Note: the PDK is modified. The flow below ran on IHP SG13G2 with a modified .lib file, in which the cells' delays, pin capacitances and power were randomly rescaled. The results are therefore not those of the original IHP SG13G2. The other PDK files (.lef, .gds, wire RC) are unchanged.

[config.mk]
export PLATFORM = ihp-sg13g2
export DESIGN_NAME = hazard_ctrl_flat
export DESIGN_NICKNAME = d
export VERILOG_FILES = /design/src/rtl/hazard_pkg.sv /design/src/rtl/hazard_ctrl_if.sv /design/src/rtl/md_busy_counter.sv /design/src/rtl/hazard_ctrl.sv /design/src/flat_wrapper.sv
export SDC_FILE = /design/constraint.sdc
export NUM_CORES = 1
export LEC_CHECK = 0
export BUFFER_PORTS_ARGS = -buffer_cell sg13g2_buf_2
export CAP_MARGIN = 20
export CORE_ASPECT_RATIO = 0.6
export CORE_UTILIZATION = 24
export CTS_CLUSTER_DIAMETER = 40
export DETAILED_ROUTE_END_ITERATION = 10
export GPL_ROUTABILITY_DRIVEN = 0
export LIB_FILES = /design/modified/sg13g2_stdcell_typ_1p20V_25C.lib
export SETUP_SLACK_MARGIN = 0.15
export SLEW_MARGIN = 30
export SYNTH_ARGS = -nofsm -noshare
export SYNTH_HDL_FRONTEND = slang
export SYNTH_SLANG_ARGS = --single-unit
[constraint.sdc]
create_clock -name clk -period 1.47 [get_ports clk]
set_input_delay 0.147 -clock clk [delete_from_list [all_inputs] [get_ports clk]]
set_output_delay 0.147 -clock clk [all_outputs]
set_load 0.05 [all_outputs]
[src/rtl/hazard_pkg.sv]
// hazard_pkg: shared widths, forward-source constants and scoreboard entry type for hazard_ctrl
package hazard_pkg;

    localparam int TW = 2;
    localparam int RW = 5;

    localparam int FWD_GRF = 0;
    localparam int ST_E    = 1;
    localparam int ST_M    = 2;
    localparam int ST_W    = 3;

    typedef struct packed {
        logic          v;
        logic [RW-1:0] a3;
        logic [TW-1:0] tnew;
    } sb_entry_t;

    // One pipeline step older: remaining Tnew drops by one and sticks at zero.
    function automatic sb_entry_t sb_age(sb_entry_t e);
        sb_entry_t r;
        r      = e;
        r.tnew = (e.tnew == '0) ? '0 : e.tnew - 1'b1;
        return r;
    endfunction

endpackage

[src/rtl/hazard_ctrl_if.sv]
// hazard_ctrl_if: D-stage hazard query bundle between the decode stage and hazard_ctrl
import hazard_pkg::*;

interface hazard_ctrl_if #(
    parameter int NSTAGE = 3,
    parameter int TW     = hazard_pkg::TW,
    parameter int RW     = hazard_pkg::RW
);
    localparam int FW = $clog2(NSTAGE + 1);

    logic          d_valid;
    logic [RW-1:0] d_a1;
    logic [RW-1:0] d_a2;
    logic [TW-1:0] d_tuse1;
    logic [TW-1:0] d_tuse2;
    logic [RW-1:0] d_a3;
    logic [TW-1:0] d_tnew;
    logic          d_md_start;
    logic          d_md_div;
    logic          d_md_use;
    logic          stall;
    logic [FW-1:0] fwd1_sel;
    logic [FW-1:0] fwd2_sel;
    logic          md_busy;

    modport master (
        output d_valid, d_a1, d_a2, d_tuse1, d_tuse2, d_a3, d_tnew,
               d_md_start, d_md_div, d_md_use,
        input  stall, fwd1_sel, fwd2_sel, md_busy
    );

    modport slave (
        input  d_valid, d_a1, d_a2, d_tuse1, d_tuse2, d_a3, d_tnew,
               d_md_start, d_md_div, d_md_use,
        output stall, fwd1_sel, fwd2_sel, md_busy
    );

endinterface

[src/rtl/md_busy_counter.sv]
// md_busy_counter: down-counter that keeps the mult/div unit marked busy after a start
module md_busy_counter #(
    parameter int MULT_CYC = 5,
    parameter int DIV_CYC  = 10
) (
    input  logic clk,
    input  logic rst_n,
    input  logic start,
    input  logic is_div,
    output logic busy
);
    localparam int CW = $clog2(DIV_CYC + 1);

    logic [CW-1:0] cnt_q, cnt_d;

    // Load on an accepted start, otherwise count down to zero and hold.
    always_comb begin
        cnt_d = start ? (is_div ? CW'(DIV_CYC) : CW'(MULT_CYC))
                      : (cnt_q != '0 ? cnt_q - 1'b1 : cnt_q);
    end

    // Counter register; reset abandons any running operation.
    always_ff @(posedge clk or negedge rst_n) begin
        if (!rst_n) cnt_q <= '0;
        else        cnt_q <= cnt_d;
    end

    assign busy = (cnt_q != '0);

endmodule

[src/rtl/hazard_ctrl.sv]
// hazard_ctrl: scoreboard-based stall and D-stage forward-select controller with MD busy tracking
module hazard_ctrl
    import hazard_pkg::*;
#(
    parameter int NSTAGE   = 3,
    parameter int TW       = hazard_pkg::TW,
    parameter int RW       = hazard_pkg::RW,
    parameter int MULT_CYC = 5,
    parameter int DIV_CYC  = 10
) (
    input  logic          clk,
    input  logic          rst_n,
    hazard_ctrl_if.slave  hz
);
    localparam int FW = $clog2(NSTAGE + 1);

    sb_entry_t     sb_q [1:NSTAGE];
    sb_entry_t     sb_d [1:NSTAGE];
    logic [NSTAGE:1] hit1, hit2;
    logic [RW-1:0] a1, a2;
    logic [FW-1:0] k1, k2;
    logic [TW-1:0] t1, t2;
    logic          st1, st2, stall_md, md_start;

    assign a1 = hz.d_a1;
    assign a2 = hz.d_a2;

    // Stage 1 takes the D instruction (or a bubble when stalled); older stages age by one.
    assign sb_d[ST_E] = '{v:    hz.d_valid & ~hz.stall & (hz.d_a3 != '0),
                          a3:   hz.d_a3,
                          tnew: hz.d_tnew};

    for (genvar k = 2; k <= NSTAGE; k++) begin : g_shift
        assign sb_d[k] = sb_age(sb_q[k-1]);
    end

    for (genvar k = 1; k <= NSTAGE; k++) begin : g_hit
        assign hit1[k] = sb_q[k].v && (sb_q[k].a3 == a1) && (a1 != '0);
        assign hit2[k] = sb_q[k].v && (sb_q[k].a3 == a2) && (a2 != '0);
    end

    // Scoreboard register; reset empties every stage.
    always_ff @(posedge clk or negedge rst_n) begin
        if (!rst_n) begin
            for (int k = 1; k <= NSTAGE; k++) sb_q[k] <= '0;
        end else begin
            for (int k = 1; k <= NSTAGE; k++) sb_q[k] <= sb_d[k];
        end
    end

    // Youngest matching stage wins: scan oldest to youngest so the last write sticks.
    always_comb begin
        k1 = '0;
        k2 = '0;
        t1 = '0;
        t2 = '0;
        for (int k = NSTAGE; k >= 1; k--) begin
            if (hit1[k]) begin
                k1 = FW'(k);
                t1 = sb_q[k].tnew;
            end
            if (hit2[k]) begin
                k2 = FW'(k);
                t2 = sb_q[k].tnew;
            end
        end
    end

    // Stall when a producer is not ready in time or HI/LO is still being computed; forward only ready results.
    always_comb begin
        st1         = (k1 != '0) && (t1 > hz.d_tuse1);
        st2         = (k2 != '0) && (t2 > hz.d_tuse2);
        stall_md    = hz.d_valid & (hz.d_md_start | hz.d_md_use) & hz.md_busy;
        hz.stall    = hz.d_valid & (st1 | st2 | stall_md);
        hz.fwd1_sel = (!hz.stall && k1 != '0 && t1 == '0) ? k1 : FW'(FWD_GRF);
        hz.fwd2_sel = (!hz.stall && k2 != '0 && t2 == '0) ? k2 : FW'(FWD_GRF);
    end

    assign md_start = hz.d_valid & hz.d_md_start & ~hz.stall;

    md_busy_counter #(
        .MULT_CYC (MULT_CYC),
        .DIV_CYC  (DIV_CYC)
    ) u_md (
        .clk    (clk),
        .rst_n  (rst_n),
        .start  (md_start),
        .is_div (hz.d_md_div),
        .busy   (hz.md_busy)
    );

endmodule

[src/flat_wrapper.sv]
// flat-port wrapper written by rule: the top's interface ports become plain ports
module hazard_ctrl_flat import hazard_pkg::*;
#(
    parameter int NSTAGE   = 3,
    parameter int TW       = hazard_pkg::TW,
    parameter int RW       = hazard_pkg::RW,
    parameter int MULT_CYC = 5,
    parameter int DIV_CYC  = 10
)
  (clk, rst_n, hz_d_valid, hz_d_a1, hz_d_a2, hz_d_tuse1, hz_d_tuse2, hz_d_a3, hz_d_tnew, hz_d_md_start, hz_d_md_div, hz_d_md_use, hz_stall, hz_fwd1_sel, hz_fwd2_sel, hz_md_busy);
  hazard_ctrl_if #(.NSTAGE(NSTAGE), .TW(TW), .RW(RW)) hz_i ();
  input  logic clk;
  input  logic rst_n;
  input wire logic [$bits(hz_i.d_valid)-1:0] hz_d_valid;
  input wire logic [$bits(hz_i.d_a1)-1:0] hz_d_a1;
  input wire logic [$bits(hz_i.d_a2)-1:0] hz_d_a2;
  input wire logic [$bits(hz_i.d_tuse1)-1:0] hz_d_tuse1;
  input wire logic [$bits(hz_i.d_tuse2)-1:0] hz_d_tuse2;
  input wire logic [$bits(hz_i.d_a3)-1:0] hz_d_a3;
  input wire logic [$bits(hz_i.d_tnew)-1:0] hz_d_tnew;
  input wire logic [$bits(hz_i.d_md_start)-1:0] hz_d_md_start;
  input wire logic [$bits(hz_i.d_md_div)-1:0] hz_d_md_div;
  input wire logic [$bits(hz_i.d_md_use)-1:0] hz_d_md_use;
  output wire logic [$bits(hz_i.stall)-1:0] hz_stall;
  output wire logic [$bits(hz_i.fwd1_sel)-1:0] hz_fwd1_sel;
  output wire logic [$bits(hz_i.fwd2_sel)-1:0] hz_fwd2_sel;
  output wire logic [$bits(hz_i.md_busy)-1:0] hz_md_busy;
  assign hz_i.d_valid = hz_d_valid;
  assign hz_i.d_a1 = hz_d_a1;
  assign hz_i.d_a2 = hz_d_a2;
  assign hz_i.d_tuse1 = hz_d_tuse1;
  assign hz_i.d_tuse2 = hz_d_tuse2;
  assign hz_i.d_a3 = hz_d_a3;
  assign hz_i.d_tnew = hz_d_tnew;
  assign hz_i.d_md_start = hz_d_md_start;
  assign hz_i.d_md_div = hz_d_md_div;
  assign hz_i.d_md_use = hz_d_md_use;
  assign hz_stall = hz_i.stall;
  assign hz_fwd1_sel = hz_i.fwd1_sel;
  assign hz_fwd2_sel = hz_i.fwd2_sel;
  assign hz_md_busy = hz_i.md_busy;
  hazard_ctrl #(.NSTAGE(NSTAGE), .TW(TW), .RW(RW), .MULT_CYC(MULT_CYC), .DIV_CYC(DIV_CYC)) u_core (.clk(clk), .rst_n(rst_n), .hz(hz_i));
endmodule
[ihp-sg13g2_excerpts/config.mk]
# Excerpt of ihp-sg13g2/config.mk
# The design's config.mk overrides what is set with ?=.
export DONT_USE_CELLS += \
sg13g2_lgcp_1 \
sg13g2_sighold \
sg13g2_slgcp_1 \
sg13g2_dfrbp_2
export CORE_MARGIN ?= 17.5
export PLACE_DENSITY ?= 0.65
export MIN_ROUTING_LAYER    ?= Metal2
export MAX_ROUTING_LAYER    ?= Metal5
[ihp-sg13g2_excerpts/tech.lef]
# Excerpt of ihp-sg13g2/lef/sg13g2_tech.lef
LAYER Metal1
  TYPE ROUTING ;
  DIRECTION HORIZONTAL ;
  PITCH 0.42 ;
  WIDTH 0.16 ;
END Metal1
LAYER Metal2
  TYPE ROUTING ;
  DIRECTION VERTICAL ;
  PITCH 0.48 ;
  WIDTH 0.20 ;
END Metal2
LAYER Metal3
  TYPE ROUTING ;
  DIRECTION HORIZONTAL ;
  PITCH 0.42 ;
  WIDTH 0.20 ;
END Metal3
LAYER Metal4
  TYPE ROUTING ;
  DIRECTION VERTICAL ;
  PITCH 0.48 ;
  WIDTH 0.20 ;
END Metal4
LAYER Metal5
  TYPE ROUTING ;
  DIRECTION HORIZONTAL ;
  PITCH 0.42 ;
  WIDTH 0.20 ;
END Metal5
# Excerpt of ihp-sg13g2/lef/sg13g2_stdcell.lef
SITE CoreSite
  CLASS CORE ;
  SIZE 0.48 BY 3.78 ;
END CoreSite
[ihp-sg13g2_excerpts/setRC.tcl]
# Excerpt of ihp-sg13g2/setRC.tcl
# Resistance in kohm and capacitance in pF, per um of wire. Final timing uses extracted values instead.
set_layer_rc -layer Metal2 -resistance 2.53519E-03 -capacitance 1.69121E-04
set_layer_rc -layer Metal3 -resistance 1.54329E-03 -capacitance 1.82832E-04
set_layer_rc -layer Metal4 -resistance 6.31424E-04 -capacitance 1.66454E-04
set_layer_rc -layer Metal5 -resistance 6.84051E-04 -capacitance 8.57431E-05
set_wire_rc -signal -resistance 2.07259E-03 -capacitance 1.73072E-04
set_wire_rc -clock -resistance 2.48603E-03 -capacitance 1.44812E-04
[ihp-sg13g2_excerpts/modified/cells.lib]
/* modified .lib (not the original values) */
/* Excerpt of the modified library that the flow read. It holds, for a selection of cell families,
   the type with the most instances after synthesis of run 1. It also covers part of the worst setup
   path after layout of run 1. Some of that path's arcs have their delay table, with only the index
   points near the path's slews and loads. Where several tables fit an arc's edges, the slowest sets
   its delay; tables that set no delay on this path are left out. Further tables are examples, with
   their first few index points only. Other cells, attributes and tables are omitted. */
/* /design/modified/sg13g2_stdcell_typ_1p20V_25C.lib (modified) */
library (sg13g2_stdcell_typ_1p20V_25C) {
  delay_model : table_lookup;
  capacitive_load_unit (1,pf);
  leakage_power_unit : "1pW";
  time_unit : "1ns";
  voltage_unit : "1V";
  nom_voltage : 1.2;
  power_lut_template (POWER_7x7ds1) {
    variable_1 : input_transition_time;
    variable_2 : total_output_net_capacitance;
  }
  lu_table_template (TIMING_DELAY_7x7ds1) {
    variable_1 : input_net_transition;
    variable_2 : total_output_net_capacitance;
  }
  power_lut_template (passive_POWER_7x1ds1) {
    variable_1 : input_transition_time;
  }
  cell (sg13g2_a21oi_2) {
    area : 14.5152;
    pin (Y) {
      direction : "output";
      function : "!((A1*A2)+B1)";
      max_capacitance : 0.6;
      timing () {
        related_pin : "A2";
        timing_sense : negative_unate;
        timing_type : combinational;
        cell_fall (TIMING_DELAY_7x7ds1) {
          index_1 ("0.174, 0.3294");
          index_2 ("0.001, 0.0468");
          values ( \
            "0.0892357, 0.213807", \
            "0.114629, 0.268696" \
          );
        }
      }
    }
    pin (A1) {
      direction : "input";
      capacitance : 0.00511548;
      rise_capacitance : 0.00506714;
      fall_capacitance : 0.0051638;
    }
    pin (A2) {
      direction : "input";
      capacitance : 0.00535065;
      rise_capacitance : 0.0054308;
      fall_capacitance : 0.0052705;
    }
    pin (B1) {
      direction : "input";
      capacitance : 0.0049633;
      rise_capacitance : 0.00508785;
      fall_capacitance : 0.00483873;
    }
  }
  cell (sg13g2_a221oi_1) {
    area : 14.5152;
    cell_leakage_power : 246.255;
    pin (Y) {
      direction : "output";
      function : "!((A1*A2)+(B1*B2)+C1)";
      max_capacitance : 0.3;
      internal_power () {
        related_pin : "C1";
        rise_power (POWER_7x7ds1) {
          index_1 ("0.0186, 0.0966, 0.174");
          index_2 ("0.001, 0.0234");
          values ( \
            "0.0063361, 0.00686734", \
            "0.00609249, 0.00646103", \
            "0.00632133, 0.00646945" \
          );
        }
      }
    }
    pin (A1) {
      direction : "input";
      capacitance : 0.00261056;
      rise_capacitance : 0.0025883;
      fall_capacitance : 0.00263283;
    }
    pin (A2) {
      direction : "input";
      capacitance : 0.00264217;
      rise_capacitance : 0.00268467;
      fall_capacitance : 0.00259969;
    }
    pin (B1) {
      direction : "input";
      capacitance : 0.00257359;
      rise_capacitance : 0.00256626;
      fall_capacitance : 0.00258091;
    }
    pin (B2) {
      direction : "input";
      capacitance : 0.00265812;
      rise_capacitance : 0.00271502;
      fall_capacitance : 0.00260123;
    }
    pin (C1) {
      direction : "input";
      capacitance : 0.00251319;
      rise_capacitance : 0.00258137;
      fall_capacitance : 0.00244502;
    }
  }
  cell (sg13g2_and4_1) {
    area : 14.5152;
    cell_leakage_power : 141.275;
    pin (X) {
      direction : "output";
      function : "(A*B*C*D)";
      max_capacitance : 0.3;
      timing () {
        related_pin : "A";
        timing_sense : positive_unate;
        timing_type : combinational;
        cell_rise (TIMING_DELAY_7x7ds1) {
          index_1 ("0.0186, 0.0966");
          index_2 ("0.001, 0.0234");
          values ( \
            "0.108094, 0.186817", \
            "0.136667, 0.216042" \
          );
        }
      }
    }
    pin (A) {
      direction : "input";
      capacitance : 0.00189582;
      rise_capacitance : 0.00188512;
      fall_capacitance : 0.00190651;
    }
    pin (B) {
      direction : "input";
      capacitance : 0.00199663;
      rise_capacitance : 0.00202421;
      fall_capacitance : 0.00196905;
    }
    pin (C) {
      direction : "input";
      capacitance : 0.00199295;
      rise_capacitance : 0.00202798;
      fall_capacitance : 0.00195793;
    }
    pin (D) {
      direction : "input";
      capacitance : 0.00199932;
      rise_capacitance : 0.0020419;
      fall_capacitance : 0.00195674;
    }
  }
  cell (sg13g2_buf_8) {
    area : 23.5872;
    pin (X) {
      direction : "output";
      function : "A";
      max_capacitance : 2.4;
      timing () {
        related_pin : "A";
        timing_sense : positive_unate;
        timing_type : combinational;
        cell_fall (TIMING_DELAY_7x7ds1) {
          index_1 ("0.0186, 0.0966");
          index_2 ("0.001, 0.1872");
          values ( \
            "0.0535847, 0.109296", \
            "0.0851683, 0.141908" \
          );
        }
      }
    }
    pin (A) {
      direction : "input";
      capacitance : 0.00839446;
      rise_capacitance : 0.00853467;
      fall_capacitance : 0.00825427;
    }
  }
  cell (sg13g2_dfrbpq_1) {
    area : 48.9888;
    cell_leakage_power : 888.298;
    pin (Q) {
      direction : "output";
      function : "IQ";
      max_capacitance : 0.3;
    }
    pin (CLK) {
      direction : "input";
      capacitance : 0.00268659;
      rise_capacitance : 0.00288027;
      fall_capacitance : 0.00246063;
      internal_power () {
        rise_power (passive_POWER_7x1ds1) {
          index_1 ("0.0186, 0.0966, 0.174");
          values ( \
            "0.0164597, 0.0158841, 0.0159235" \
          );
        }
      }
    }
    pin (D) {
      direction : "input";
      capacitance : 0.00137703;
      rise_capacitance : 0.00136724;
      fall_capacitance : 0.00138683;
    }
    pin (RESET_B) {
      direction : "input";
      capacitance : 0.00493406;
      rise_capacitance : 0.00494369;
      fall_capacitance : 0.00492603;
    }
    ff (IQ,IQN) {
      clear : "RESET_B'";
      clocked_on : "CLK";
      next_state : "D";
    }
  }
  cell (sg13g2_dfrbpq_2) {
    area : 50.8032;
    pin (Q) {
      direction : "output";
      function : "IQ";
      max_capacitance : 0.6;
      timing () {
        related_pin : "CLK";
        timing_sense : non_unate;
        timing_type : rising_edge;
        cell_fall (TIMING_DELAY_7x7ds1) {
          index_1 ("0.0186, 0.0966");
          index_2 ("0.001, 0.0468");
          values ( \
            "0.170132, 0.233752", \
            "0.20846, 0.272007" \
          );
        }
      }
    }
    pin (CLK) {
      direction : "input";
      capacitance : 0.00269569;
      rise_capacitance : 0.0028897;
      fall_capacitance : 0.00246934;
    }
    pin (D) {
      direction : "input";
      capacitance : 0.00138058;
      rise_capacitance : 0.00137093;
      fall_capacitance : 0.00139024;
    }
    pin (RESET_B) {
      direction : "input";
      capacitance : 0.0049768;
      rise_capacitance : 0.00498685;
      fall_capacitance : 0.00496843;
    }
    ff (IQ,IQN) {
      clear : "RESET_B'";
      clocked_on : "CLK";
      next_state : "D";
    }
  }
  cell (sg13g2_inv_1) {
    area : 5.4432;
    cell_leakage_power : 94.5048;
    pin (Y) {
      direction : "output";
      function : "!(A)";
      max_capacitance : 0.3;
      timing () {
        related_pin : "A";
        timing_sense : negative_unate;
        timing_type : combinational;
        cell_rise (TIMING_DELAY_7x7ds1) {
          index_1 ("0.0186, 0.0966");
          index_2 ("0.001, 0.0234");
          values ( \
            "0.0205647, 0.0848969", \
            "0.0398334, 0.127379" \
          );
        }
      }
    }
    pin (A) {
      direction : "input";
      capacitance : 0.00312552;
      rise_capacitance : 0.00318193;
      fall_capacitance : 0.00306912;
    }
  }
  cell (sg13g2_nand2_1) {
    area : 7.2576;
    cell_leakage_power : 120.243;
    pin (Y) {
      direction : "output";
      function : "!(A*B)";
      max_capacitance : 0.3;
      timing () {
        related_pin : "A";
        timing_sense : negative_unate;
        timing_type : combinational;
        cell_fall (TIMING_DELAY_7x7ds1) {
          index_1 ("0.0966, 0.174");
          index_2 ("0.001, 0.0234");
          values ( \
            "0.049226, 0.154007", \
            "0.0611686, 0.187114" \
          );
        }
      }
    }
    pin (A) {
      direction : "input";
      capacitance : 0.00305909;
      rise_capacitance : 0.0031033;
      fall_capacitance : 0.00301487;
    }
    pin (B) {
      direction : "input";
      capacitance : 0.00315681;
      rise_capacitance : 0.00328179;
      fall_capacitance : 0.00303181;
    }
  }
  cell (sg13g2_nor3_1) {
    area : 9.072;
    cell_leakage_power : 121.708;
    pin (Y) {
      direction : "output";
      function : "!(A+B+C)";
      max_capacitance : 0.3;
    }
    pin (A) {
      direction : "input";
      capacitance : 0.0027701;
      rise_capacitance : 0.00273252;
      fall_capacitance : 0.00280767;
    }
    pin (B) {
      direction : "input";
      capacitance : 0.00278048;
      rise_capacitance : 0.00277164;
      fall_capacitance : 0.00278933;
    }
    pin (C) {
      direction : "input";
      capacitance : 0.00266686;
      rise_capacitance : 0.00273809;
      fall_capacitance : 0.00259563;
    }
  }
  cell (sg13g2_nor4_2) {
    area : 21.7728;
    pin (Y) {
      direction : "output";
      function : "!(A+B+C+D)";
      max_capacitance : 0.6;
      timing () {
        related_pin : "A";
        timing_sense : negative_unate;
        timing_type : combinational;
        cell_rise (TIMING_DELAY_7x7ds1) {
          index_1 ("0.0186, 0.0966, 0.174");
          index_2 ("0.001, 0.0468");
          values ( \
            "0.0934114, 0.324336", \
            "0.114794, 0.346181", \
            "0.128784, 0.362589" \
          );
        }
      }
    }
    pin (A) {
      direction : "input";
      capacitance : 0.00529817;
      rise_capacitance : 0.00523696;
      fall_capacitance : 0.00535937;
    }
    pin (B) {
      direction : "input";
      capacitance : 0.00525979;
      rise_capacitance : 0.00524383;
      fall_capacitance : 0.00527574;
    }
    pin (C) {
      direction : "input";
      capacitance : 0.0052183;
      rise_capacitance : 0.00524414;
      fall_capacitance : 0.00519245;
    }
    pin (D) {
      direction : "input";
      capacitance : 0.00509125;
      rise_capacitance : 0.00526119;
      fall_capacitance : 0.00492132;
    }
  }
  cell (sg13g2_o21ai_1) {
    area : 9.072;
    cell_leakage_power : 124.107;
    pin (Y) {
      direction : "output";
      function : "!((A1+A2)*B1)";
      max_capacitance : 0.3;
      timing () {
        related_pin : "A1";
        timing_sense : negative_unate;
        timing_type : combinational;
        cell_rise (TIMING_DELAY_7x7ds1) {
          index_1 ("0.0186, 0.0966");
          index_2 ("0.001, 0.0234");
          values ( \
            "0.05481, 0.183374", \
            "0.0781856, 0.209946" \
          );
        }
      }
    }
    pin (A1) {
      direction : "input";
      capacitance : 0.00350641;
      rise_capacitance : 0.00360275;
      fall_capacitance : 0.00341008;
    }
    pin (A2) {
      direction : "input";
      capacitance : 0.00347422;
      rise_capacitance : 0.00366864;
      fall_capacitance : 0.00327981;
    }
    pin (B1) {
      direction : "input";
      capacitance : 0.00333802;
      rise_capacitance : 0.0034316;
      fall_capacitance : 0.00324443;
    }
  }
  cell (sg13g2_or2_1) {
    area : 9.072;
    cell_leakage_power : 175.789;
    pin (X) {
      direction : "output";
      function : "(A+B)";
      max_capacitance : 0.3;
      timing () {
        related_pin : "A";
        timing_sense : positive_unate;
        timing_type : combinational;
        cell_rise (TIMING_DELAY_7x7ds1) {
          index_1 ("0.0186, 0.0966");
          index_2 ("0.001, 0.0234");
          values ( \
            "0.052421, 0.113777", \
            "0.0869833, 0.148826" \
          );
        }
      }
    }
    pin (A) {
      direction : "input";
      capacitance : 0.00222187;
      rise_capacitance : 0.00221337;
      fall_capacitance : 0.00223037;
    }
    pin (B) {
      direction : "input";
      capacitance : 0.00206741;
      rise_capacitance : 0.00211406;
      fall_capacitance : 0.00202074;
    }
  }
  cell (sg13g2_xor2_1) {
    area : 14.5152;
    cell_leakage_power : 236.566;
    pin (X) {
      direction : "output";
      function : "(A^B)";
      max_capacitance : 0.3;
      timing () {
        related_pin : "A";
        timing_sense : positive_unate;
        timing_type : combinational;
        when : "!B";
        cell_fall (TIMING_DELAY_7x7ds1) {
          index_1 ("0.0186, 0.0966");
          index_2 ("0.001, 0.0234");
          values ( \
            "0.0832741, 0.14173", \
            "0.110753, 0.170173" \
          );
        }
      }
      internal_power () {
        related_pin : "B";
        rise_power (POWER_7x7ds1) {
          index_1 ("0.0186, 0.0966, 0.174");
          index_2 ("0.001, 0.0234");
          values ( \
            "0.0124682, 0.0117335", \
            "0.0112455, 0.0111481", \
            "0.0109724, 0.0110095" \
          );
        }
      }
    }
    pin (A) {
      direction : "input";
      capacitance : 0.00551546;
      rise_capacitance : 0.0055811;
      fall_capacitance : 0.0054498;
    }
    pin (B) {
      direction : "input";
      capacitance : 0.00493019;
      rise_capacitance : 0.0050081;
      fall_capacitance : 0.00485227;
    }
  }
}
Results with the modified .lib:
[The excerpt's cells in the synthesized netlist of run 1]
Cells by type
  dfrbpq_1: number 28, total area 1371.7 um2
  xor2_1: number 27, total area 391.9 um2
  o21ai_1: number 11, total area 99.8 um2
  inv_1: number 11, total area 59.9 um2
  nor3_1: number 10, total area 90.7 um2
  nand2_1: number 10, total area 72.6 um2
  a221oi_1: number 9, total area 130.6 um2
  or2_1: number 7, total area 63.5 um2
  and4_1: number 5, total area 72.6 um2
  nor4_2: number 2, total area 43.5 um2
  a21oi_2: number 1, total area 14.5 um2
  types not in the excerpt (14): number 40, total area 411.8 um2
  total: number 161, total area 2823.2 um2

[Worst setup path after layout of run 1, arc by arc]
Loads are pin plus wire capacitance. Wire resistance can move a delay away from a plain table lookup.
Launch
  path kind: register -> output
  launch clock arrival: 0.1216 ns
Arc by arc
  dfrbpq_2: arc CLK->Q, edge in and out rise->fall, wire delay to the input 0.0000 ns, slew at the input 0.0298 ns, fanout 3, load 0.0192 pF, cell delay 0.2007 ns
  xor2_1: arc A->X, edge in and out fall->fall, wire delay to the input 0.0002 ns, slew at the input 0.0429 ns, fanout 2, load 0.0137 pF, cell delay 0.1250 ns
  nor4_2: arc A->Y, edge in and out fall->rise, wire delay to the input 0.0002 ns, slew at the input 0.0941 ns, fanout 2, load 0.0146 pF, cell delay 0.1827 ns
  nand2_1: arc A->Y, edge in and out rise->fall, wire delay to the input 0.0002 ns, slew at the input 0.1513 ns, fanout 2, load 0.0075 pF, cell delay 0.0922 ns
  a221oi_1: arc A2->Y, edge in and out fall->rise, wire delay to the input 0.0001 ns, slew at the input 0.0687 ns, fanout 2, load 0.0069 pF, cell delay 0.1964 ns
  nor2_1: arc B->Y, edge in and out rise->fall, wire delay to the input 0.0000 ns, slew at the input 0.1555 ns, fanout 2, load 0.0073 pF, cell delay 0.0657 ns
  a221oi_1: arc A1->Y, edge in and out fall->rise, wire delay to the input 0.0001 ns, slew at the input 0.0446 ns, fanout 2, load 0.0098 pF, cell delay 0.2015 ns
  a21oi_2: arc A2->Y, edge in and out rise->fall, wire delay to the input 0.0001 ns, slew at the input 0.1910 ns, fanout 2, load 0.0158 pF, cell delay 0.1332 ns
  buf_8: arc A->X, edge in and out fall->fall, wire delay to the input 0.0001 ns, slew at the input 0.0827 ns, fanout 4, load 0.0300 pF, cell delay 0.0882 ns
  nor3_2: arc B->Y, edge in and out fall->rise, wire delay to the input 0.0002 ns, slew at the input 0.0239 ns, fanout 1, load 0.0136 pF, cell delay 0.1032 ns
  buf_8: arc A->X, edge in and out rise->rise, wire delay to the input 0.0002 ns, slew at the input 0.0994 ns, fanout 1, load 0.0528 pF, cell delay 0.0975 ns
End of the path
  arrival: 1.6104 ns
  data required time: 1.3230 ns
  path slack: -0.2874 ns

Results with the modified .lib:
==> impl_results.md, run 1 <==
- Setup crit start kind: register
- F_max: 569 MHz
- CP Cell Sequence: xor2_1 > nor4_2 > nand2_1 > a221oi_1 > nor2_1 > a221oi_1 > a21oi_2 > buf_8 > nor3_2 > buf_8
- Area Growth Syn to Fin: 46.0%
- Max-fanout violation count: 0
- DRC Markers: 0
- Boundary pin count: 33
- Syn nets: 188
- Die H: ~120 µm
- I/O Buffers: 32
- Drt wl/cell: 23.8 µm
- Chip width: 175 µm
- Syn Std Cell Area: roughly 2800 µm²
- Post-DP HPWL: roughly 5500 µm
- Hold crit path type: primary input to register
- Std cell rows: 21
- Synth top area cells: dfrbpq_1 (49%), xor2_1 (14%), a221oi_1 (4.6%)
- Crit. Startpoint: u_core.sb_d[2]
- GRT Util Overall: 0.0473
- Detailed Route WL: 6900 µm
- Endpoints failing setup: 10
- Reg clk slew, reported paths: 30 ps
- Core area: 11100 µm²
- Failing checks: setup timing
- Initial antenna violation count: 0
- Post-synth top area cell: dfrbpq_1
- Worst-Skew Late Latency: 120 ps
- # H-tree levels: 2
- Main synth FF type: dfrbpq_1
- Crit path DAT: 1610 ps
- Period minus WS final: 1760 ps
- Kind of critical path: register to primary output
- CTS Sinks: 28
- Max VDD drop: 0.00704 V
- Clock skew: 4.08 ps
- DR vias: 1574
- Crit. End Element: primary output
- Yosys top cell area share: 0.486
- Fin Hold WS: between 100 and 150 ps
- Leakage power: ~570 nW
- Routed Antenna Nets: 0
- Share of layout cells above drive strength 1: 0.210
- Mapped Avg Cell Area: 17.5 µm²
- Clock buffer depth: 2
- GRT Residual Overflow: 0
- Status: complete, but fails checks
- Worst r2r dst: u_core.u_md.cnt_q[0]
- Required @ worst endpoint: around 1300 ps
- PwrDens: 682 nW/µm²
- Period utilization: 1.20
- Worst-case reg-to-reg path depth: 13
- Register area share after synthesis: 0.486
- N_taps: 0
- Max incr delay on CP: 200 ps
- Net Sw Frac: 0.170
- RSZ-0062 raised after global routing: yes
- Via density: 5.43
- R2R setup slack: -260 ps
- Filler cells: 711
- Synth warn: 1
- First DRT Iteration DRCs: 103
- Final Hold Fails: 0
- Final antenna diode count: 0
- Vias in the first global route: 1689
- Final setup margin: -287 ps
- Proportion of power drawn by the clock network: 0.186
- Pin count of the biggest net entering global routing: 9
- Gate power share: 0.185
- Cells after synthesis: 161
- Slew HR: 0.920
- Setup crit end: hz_fwd1_sel[0]
- Layout net count: between 300 and 400
- Starting density of the core: 0.255
- Seq pwr share: 0.629
- Root buffer cell: buf_8
- First-pass GRT wire length: 11000 µm
- Crit Path Max Fanout: 4
- Max cap viols: 0
- Yosys cell types: 25
- Die area: between 20000 and 25000 µm²
- CTS tree: built
- Worst r2r src: u_core.sb_d[2]
- Post-Place Cell Area: 3640 µm²
- Worst-Margin Slew: approximately 200 ps
- CTS buffer count: 5
- Slew Viols, Final: 0
- Sw Pwr: 0.478 mW
- Synth Register Bits: 28
- Int Power: between 2 and 2.5 mW
- Crit-path slowest cell: dfrbpq_2
- Pre-antenna DRT Iters: 4
- Final Cell Area: 4120 µm²
==> state kept, by name (all words and copies together) (netlist names) <==
name,count
u_core.sb_d,12
u_core.u_md.cnt_q,4
u_core.sb_q,12
==> through the flow <==
stage                     TNS [ps]  total power, mW  std cells  setup WS (ps)   util
after global placement        -937             2.18        260           -161  0.328
after detailed placement     -1370             2.19        260           -193  0.328
after CTS                    -2140             2.76        286           -251  0.363
after floorplan              -1210             2.01        161           -307      -
final                        -2440             2.81        290           -287  0.372
after global routing         -3940             2.90        290           -420  0.372
==> area by class of cell <==
class                   instances  area [µm²]  share of cell area
inverters                      11        59.9              0.0145
flip-flops and latches         28        1380               0.335
repair buffers                121        1080               0.261
clock buffers                   8         140              0.0339
multi-input cells             122        1460               0.355
==> synthesized netlist by cell type, types with 2 or more instances <==
library cell / count
dfrbpq_1: 28
xor2_1: 27
inv_1: 11
o21ai_1: 11
nand2_1: 10
nor3_1: 10
a221oi_1: 9
nor4_1: 9
or2_1: 7
nor2_1: 6
and2_1: 5
and4_1: 5
nand4_1: 4
nand3_1: 3
a21o_1: 2
nand3b_1: 2
nor2b_1: 2
nor4_2: 2
xnor2_1: 2
==> power groups by stage <==
stage | logic, mW | registers [mW] | clock network, mW
floorplan | 0.249 | 1.76 | 0
global placement | 0.407 | 1.77 | 0
detailed placement | 0.410 | 1.78 | 0
CTS | 0.464 | 1.76 | 0.528
global route | 0.565 | 1.78 | 0.554
finish | 0.521 | 1.77 | 0.523
==> cell families after synthesis <==
| group | share of synthesized area |
|---|---|
| flops | 0.486 |
| xor+xnor | 0.149 |
| buf+inv | 0.0212 |
| compound gates | 0.103 |
| simple gates | 0.241 |
==> worst min-delay path by stage <==
| stage | from | endpoint | slack [ps] | depth (start not counted) |
|---|---|---|---|---|
| 2_1_floorplan | hz_d_a3[0] | u_core.sb_d[10] | 180 | 0 |
| 5_1_grt | hz_d_tnew[0] | u_core.sb_q[16] | 100 | 1 |
| 4_1_cts | hz_d_tnew[0] | u_core.sb_q[16] | 100 | 1 |
| 3_5_place_dp | hz_d_tnew[0] | u_core.sb_q[16] | 230 | 1 |
| 3_3_place_gp | hz_d_tnew[1] | u_core.sb_q[17] | 230 | 1 |
| 6_report | hz_d_tnew[0] | u_core.sb_q[16] | 110 | 1 |
==> worst max-delay path: cells and delay by family, from the launching register on <==
kind | cells | cell delay (ps)
AO/OA/AOI/OAI | 3 | 530
XOR/XNOR | 1 | 130
buffers and inverters | 2 | 190
flip-flops | 1 | 200
AND/OR/NAND/NOR | 4 | 440
==> repair_timing <==
item,4_1_cts,5_1_grt
endpoints found under the setup margin,10,10
gates resized for setup,15,8
setup buffers,18,4
hold buffers,0,0
pin swaps,13,17
==> cell usage in the layout (no fill, tap or decap), types with 6 or more instances in the layout <==
cell / count
nor4_2: 6
a221oi_1: 9
nor3_1: 6
o21ai_1: 11
buf_1: 86
buf_2: 30
nor2_1: 6
xor2_1: 27
inv_1: 11
nand2_1: 10
buf_8: 11
dfrbpq_1: 23
or2_1: 7
==> layer usage <==
layer | global-route usage | routed length (µm) | vias to the layer above
Metal2 | 0.110 | 3450 | 695
Metal1 | - | - | 867
Metal4 | 0 | 66 | 0
Metal5 | 0 | 0 | -
Metal3 | 0.0828 | 3380 | 12
(Power assumes the default switching activity.)
==> inputs of run 2 (changes only) <==
--- a/config.mk
+++ b/config.mk
@@ -9,6 +9,7 @@
 export CAP_MARGIN = 20
 export CORE_ASPECT_RATIO = 0.6
 export CORE_UTILIZATION = 24
+export CTS_BUF_LIST = sg13g2_buf_4 sg13g2_buf_8
 export CTS_CLUSTER_DIAMETER = 40
 export DETAILED_ROUTE_END_ITERATION = 10
 export GPL_ROUTABILITY_DRIVEN = 0
Results with the modified .lib:
==> run 2 against run 1 <==
  * The run still ends with setup timing unresolved
  * First-iteration DRC count rose by 3.9%
  * Fmax up 0.42%
  * Cell area is 0.13% lower
  * Clock skew increased by 0.62 ps
  * Clock-buffer cell count decreased by 3
  * Flip-flop and latch count unchanged
  * Routed wire length up 0.35%
  * Combinational power barely moved
  * Sequential power is essentially flat
  * Largest power group unchanged
==> impl_results.md, run 2 (same netlist as run 1, synthesis figures left out) <==
- Status: complete, but fails checks
- Failing checks: setup timing
- Routed Antenna Nets: 0
- Chip width: between 150 and 200 µm
- Slew HR: 0.920
- Drt wl/cell: 23.9 µm
- Clock buffer depth: 2
- Leakage power: between 500 and 600 nW
- Metal3 Routed Length: between 3000 and 4000 µm
- Vias in the first global route: ~1.7k
- Core area: 11100 µm²
- Starting density of the core: 0.255
- RSZ-0062 raised after global routing: yes
- Seq pwr share: 0.633
- Post-DP HPWL: 5530 µm
- Metal2 wire length: roughly 3500 µm
- Reg clk slew, reported paths: 30 ps
- Layout net count: 316
- Crit. End Element: primary output
- Via density: 5.53
- Die area: 20800 µm²
- CTS tree: built
- Period utilization: 1.19
- Metal4 WL: around 82 µm
- Pre-antenna DRT Iters: 4
- Pin count of the biggest net entering global routing: 9
- Pre-CTS setup slack: -193 ps
- Post-layout util: 0.371
- DR vias: 1604
- GRT Residual Overflow: 0
- Setup crit start kind: register
- Worst-Skew Late Latency: 120 ps
- CTS Sinks: 28
- Gate power share: 0.186
- # H-tree levels: 2
- Slew Viols, Final: 0
- First DRT Iteration DRCs: 107
- Share of layout cells above drive strength 1: 0.210
- Worst Hold Launch: hz_d_tnew[0]
- GRT Util Overall: 0.0474
- Area Growth Syn to Fin: 45.8%
- Hold crit path type: primary input to register
- Multi-input logic area: 1460 µm²
- Most frequent cells in the layout: buf_1 (83), buf_2 (30), xor2_1 (27)
- Initial antenna violation count: 0
- Crit Path Max Fanout: 4
- Proportion of power drawn by the clock network: 0.181
- First-pass GRT wire length: 11000 µm
- Root buffer cell: buf_8
- Clock skew: 4.69 ps
- Max VDD drop: around 0.0058 V
- Die H: ~120 µm
- Net Sw Frac: 0.171
- Endpoints failing setup: 10
- Hold Buf Count CTS: 0
- Detailed Route WL: 6930 µm
- Crit path DAT: 1600 ps
- Boundary pin count: 33
- Period minus WS final: 1750 ps
- CTS buffer count: 5
- Std cell rows: 21
- Worst r2r src: u_core.sb_d[2]
- DRC Markers: 0
- Required @ worst endpoint: about 1300 ps
- Commonest non-fill, non-tap cell in the layout: buf_1
- I/O Buffers: 32
- Sw Pwr: 0.478 mW
- Max-fanout violation count: 0
- Final Hold Fails: 0
- Crit. Startpoint: u_core.sb_d[2]
- N_taps: 0
- Register area: 1380 µm²
- F_max: approximately 570 MHz
- Final antenna diode count: 0
- Int Power: 2.32 mW
- Worst-Margin Slew: 201 ps
- Max cap viols: 0
- Final setup margin: -280 ps
- PwrDens: 679 nW/µm²
- Filler cells: 711
- Kind of critical path: register to primary output
==> run 2: timing repair <==
| action | in CTS | in global routing |
|---|---|---|
| gates resized for setup | 16 | 7 |
| pin swaps | 14 | 18 |
| setup buffers | 18 | 4 |
| endpoints found under the setup margin | 10 | 10 |
| hold endpoints to repair | 0 | 0 |
==> run 2: power by group through the flow <==
stage               clock [mW]  combinational, mW  sequential, mW
CTS                      0.514              0.464            1.76
floorplan                    0              0.249            1.76
global route             0.540              0.564            1.78
detailed placement           0              0.410            1.78
global placement             0              0.407            1.77
finish                   0.506              0.521            1.77
==> run 2: routing by layer <==
metal	vias to the layer above	part of all wire	GRT usage
Metal5	-	0	0
Metal4	0	0.012	0
Metal3	26	0.48	0.0829
Metal2	716	0.50	0.110
Metal1	862	-	-
==> run 2: worst max-delay path: stages (launching register included) <==
cell	delay, ps
dfrbpq_2	200
xor2_1	120
nor4_2	180
nand2_1	90
a221oi_1	200
nor2_1	70
a221oi_1	200
a21oi_2	130
buf_8	90
nor3_2	100
buf_8	100
==> run 2: cell type report <==
cell class                      count  share of cell area
Sequential cell                    28               0.336
Clock inverter                      3             0.00397
Multi-Input combinational cell    122               0.356
Timing Repair Buffer              121               0.261
Clock buffer                        5              0.0287
Inverter                           11              0.0146
==> run 2: path summary, 6_finish.rpt <==
| kind | to | slack [ps] | cells after the start |
|---|---|---|---|
| max | hz_fwd1_sel[0] | -280 | 10 |
| min reg2reg | u_core.sb_q[4] | 240 | 0 |
| max reg2reg | u_core.u_md.cnt_q[0] | -260 | 13 |
| min | u_core.sb_q[16] | 110 | 1 |
| min in group asynchronous | u_core.u_md.cnt_q[3] | 260 | 1 |
| max in group asynchronous | u_core.sb_d[14] | 870 | 3 |
==> run 2: per-stage QoR <==
stage / total power [mW] / hold WS (ps) / instances / setup TNS, ps / cell area (µm²)
after floorplan: 2.01 / 180 / 161 / -1210 / 2850
after global placement: 2.18 / 230 / 260 / -937 / 3640
after detailed placement: 2.19 / 231 / 260 / -1370 / 3640
after CTS: 2.74 / 97.1 / 286 / -2160 / 4030
after global routing: 2.88 / 95.2 / 290 / -3930 / 4120
final: 2.79 / 106 / 290 / -2420 / 4120
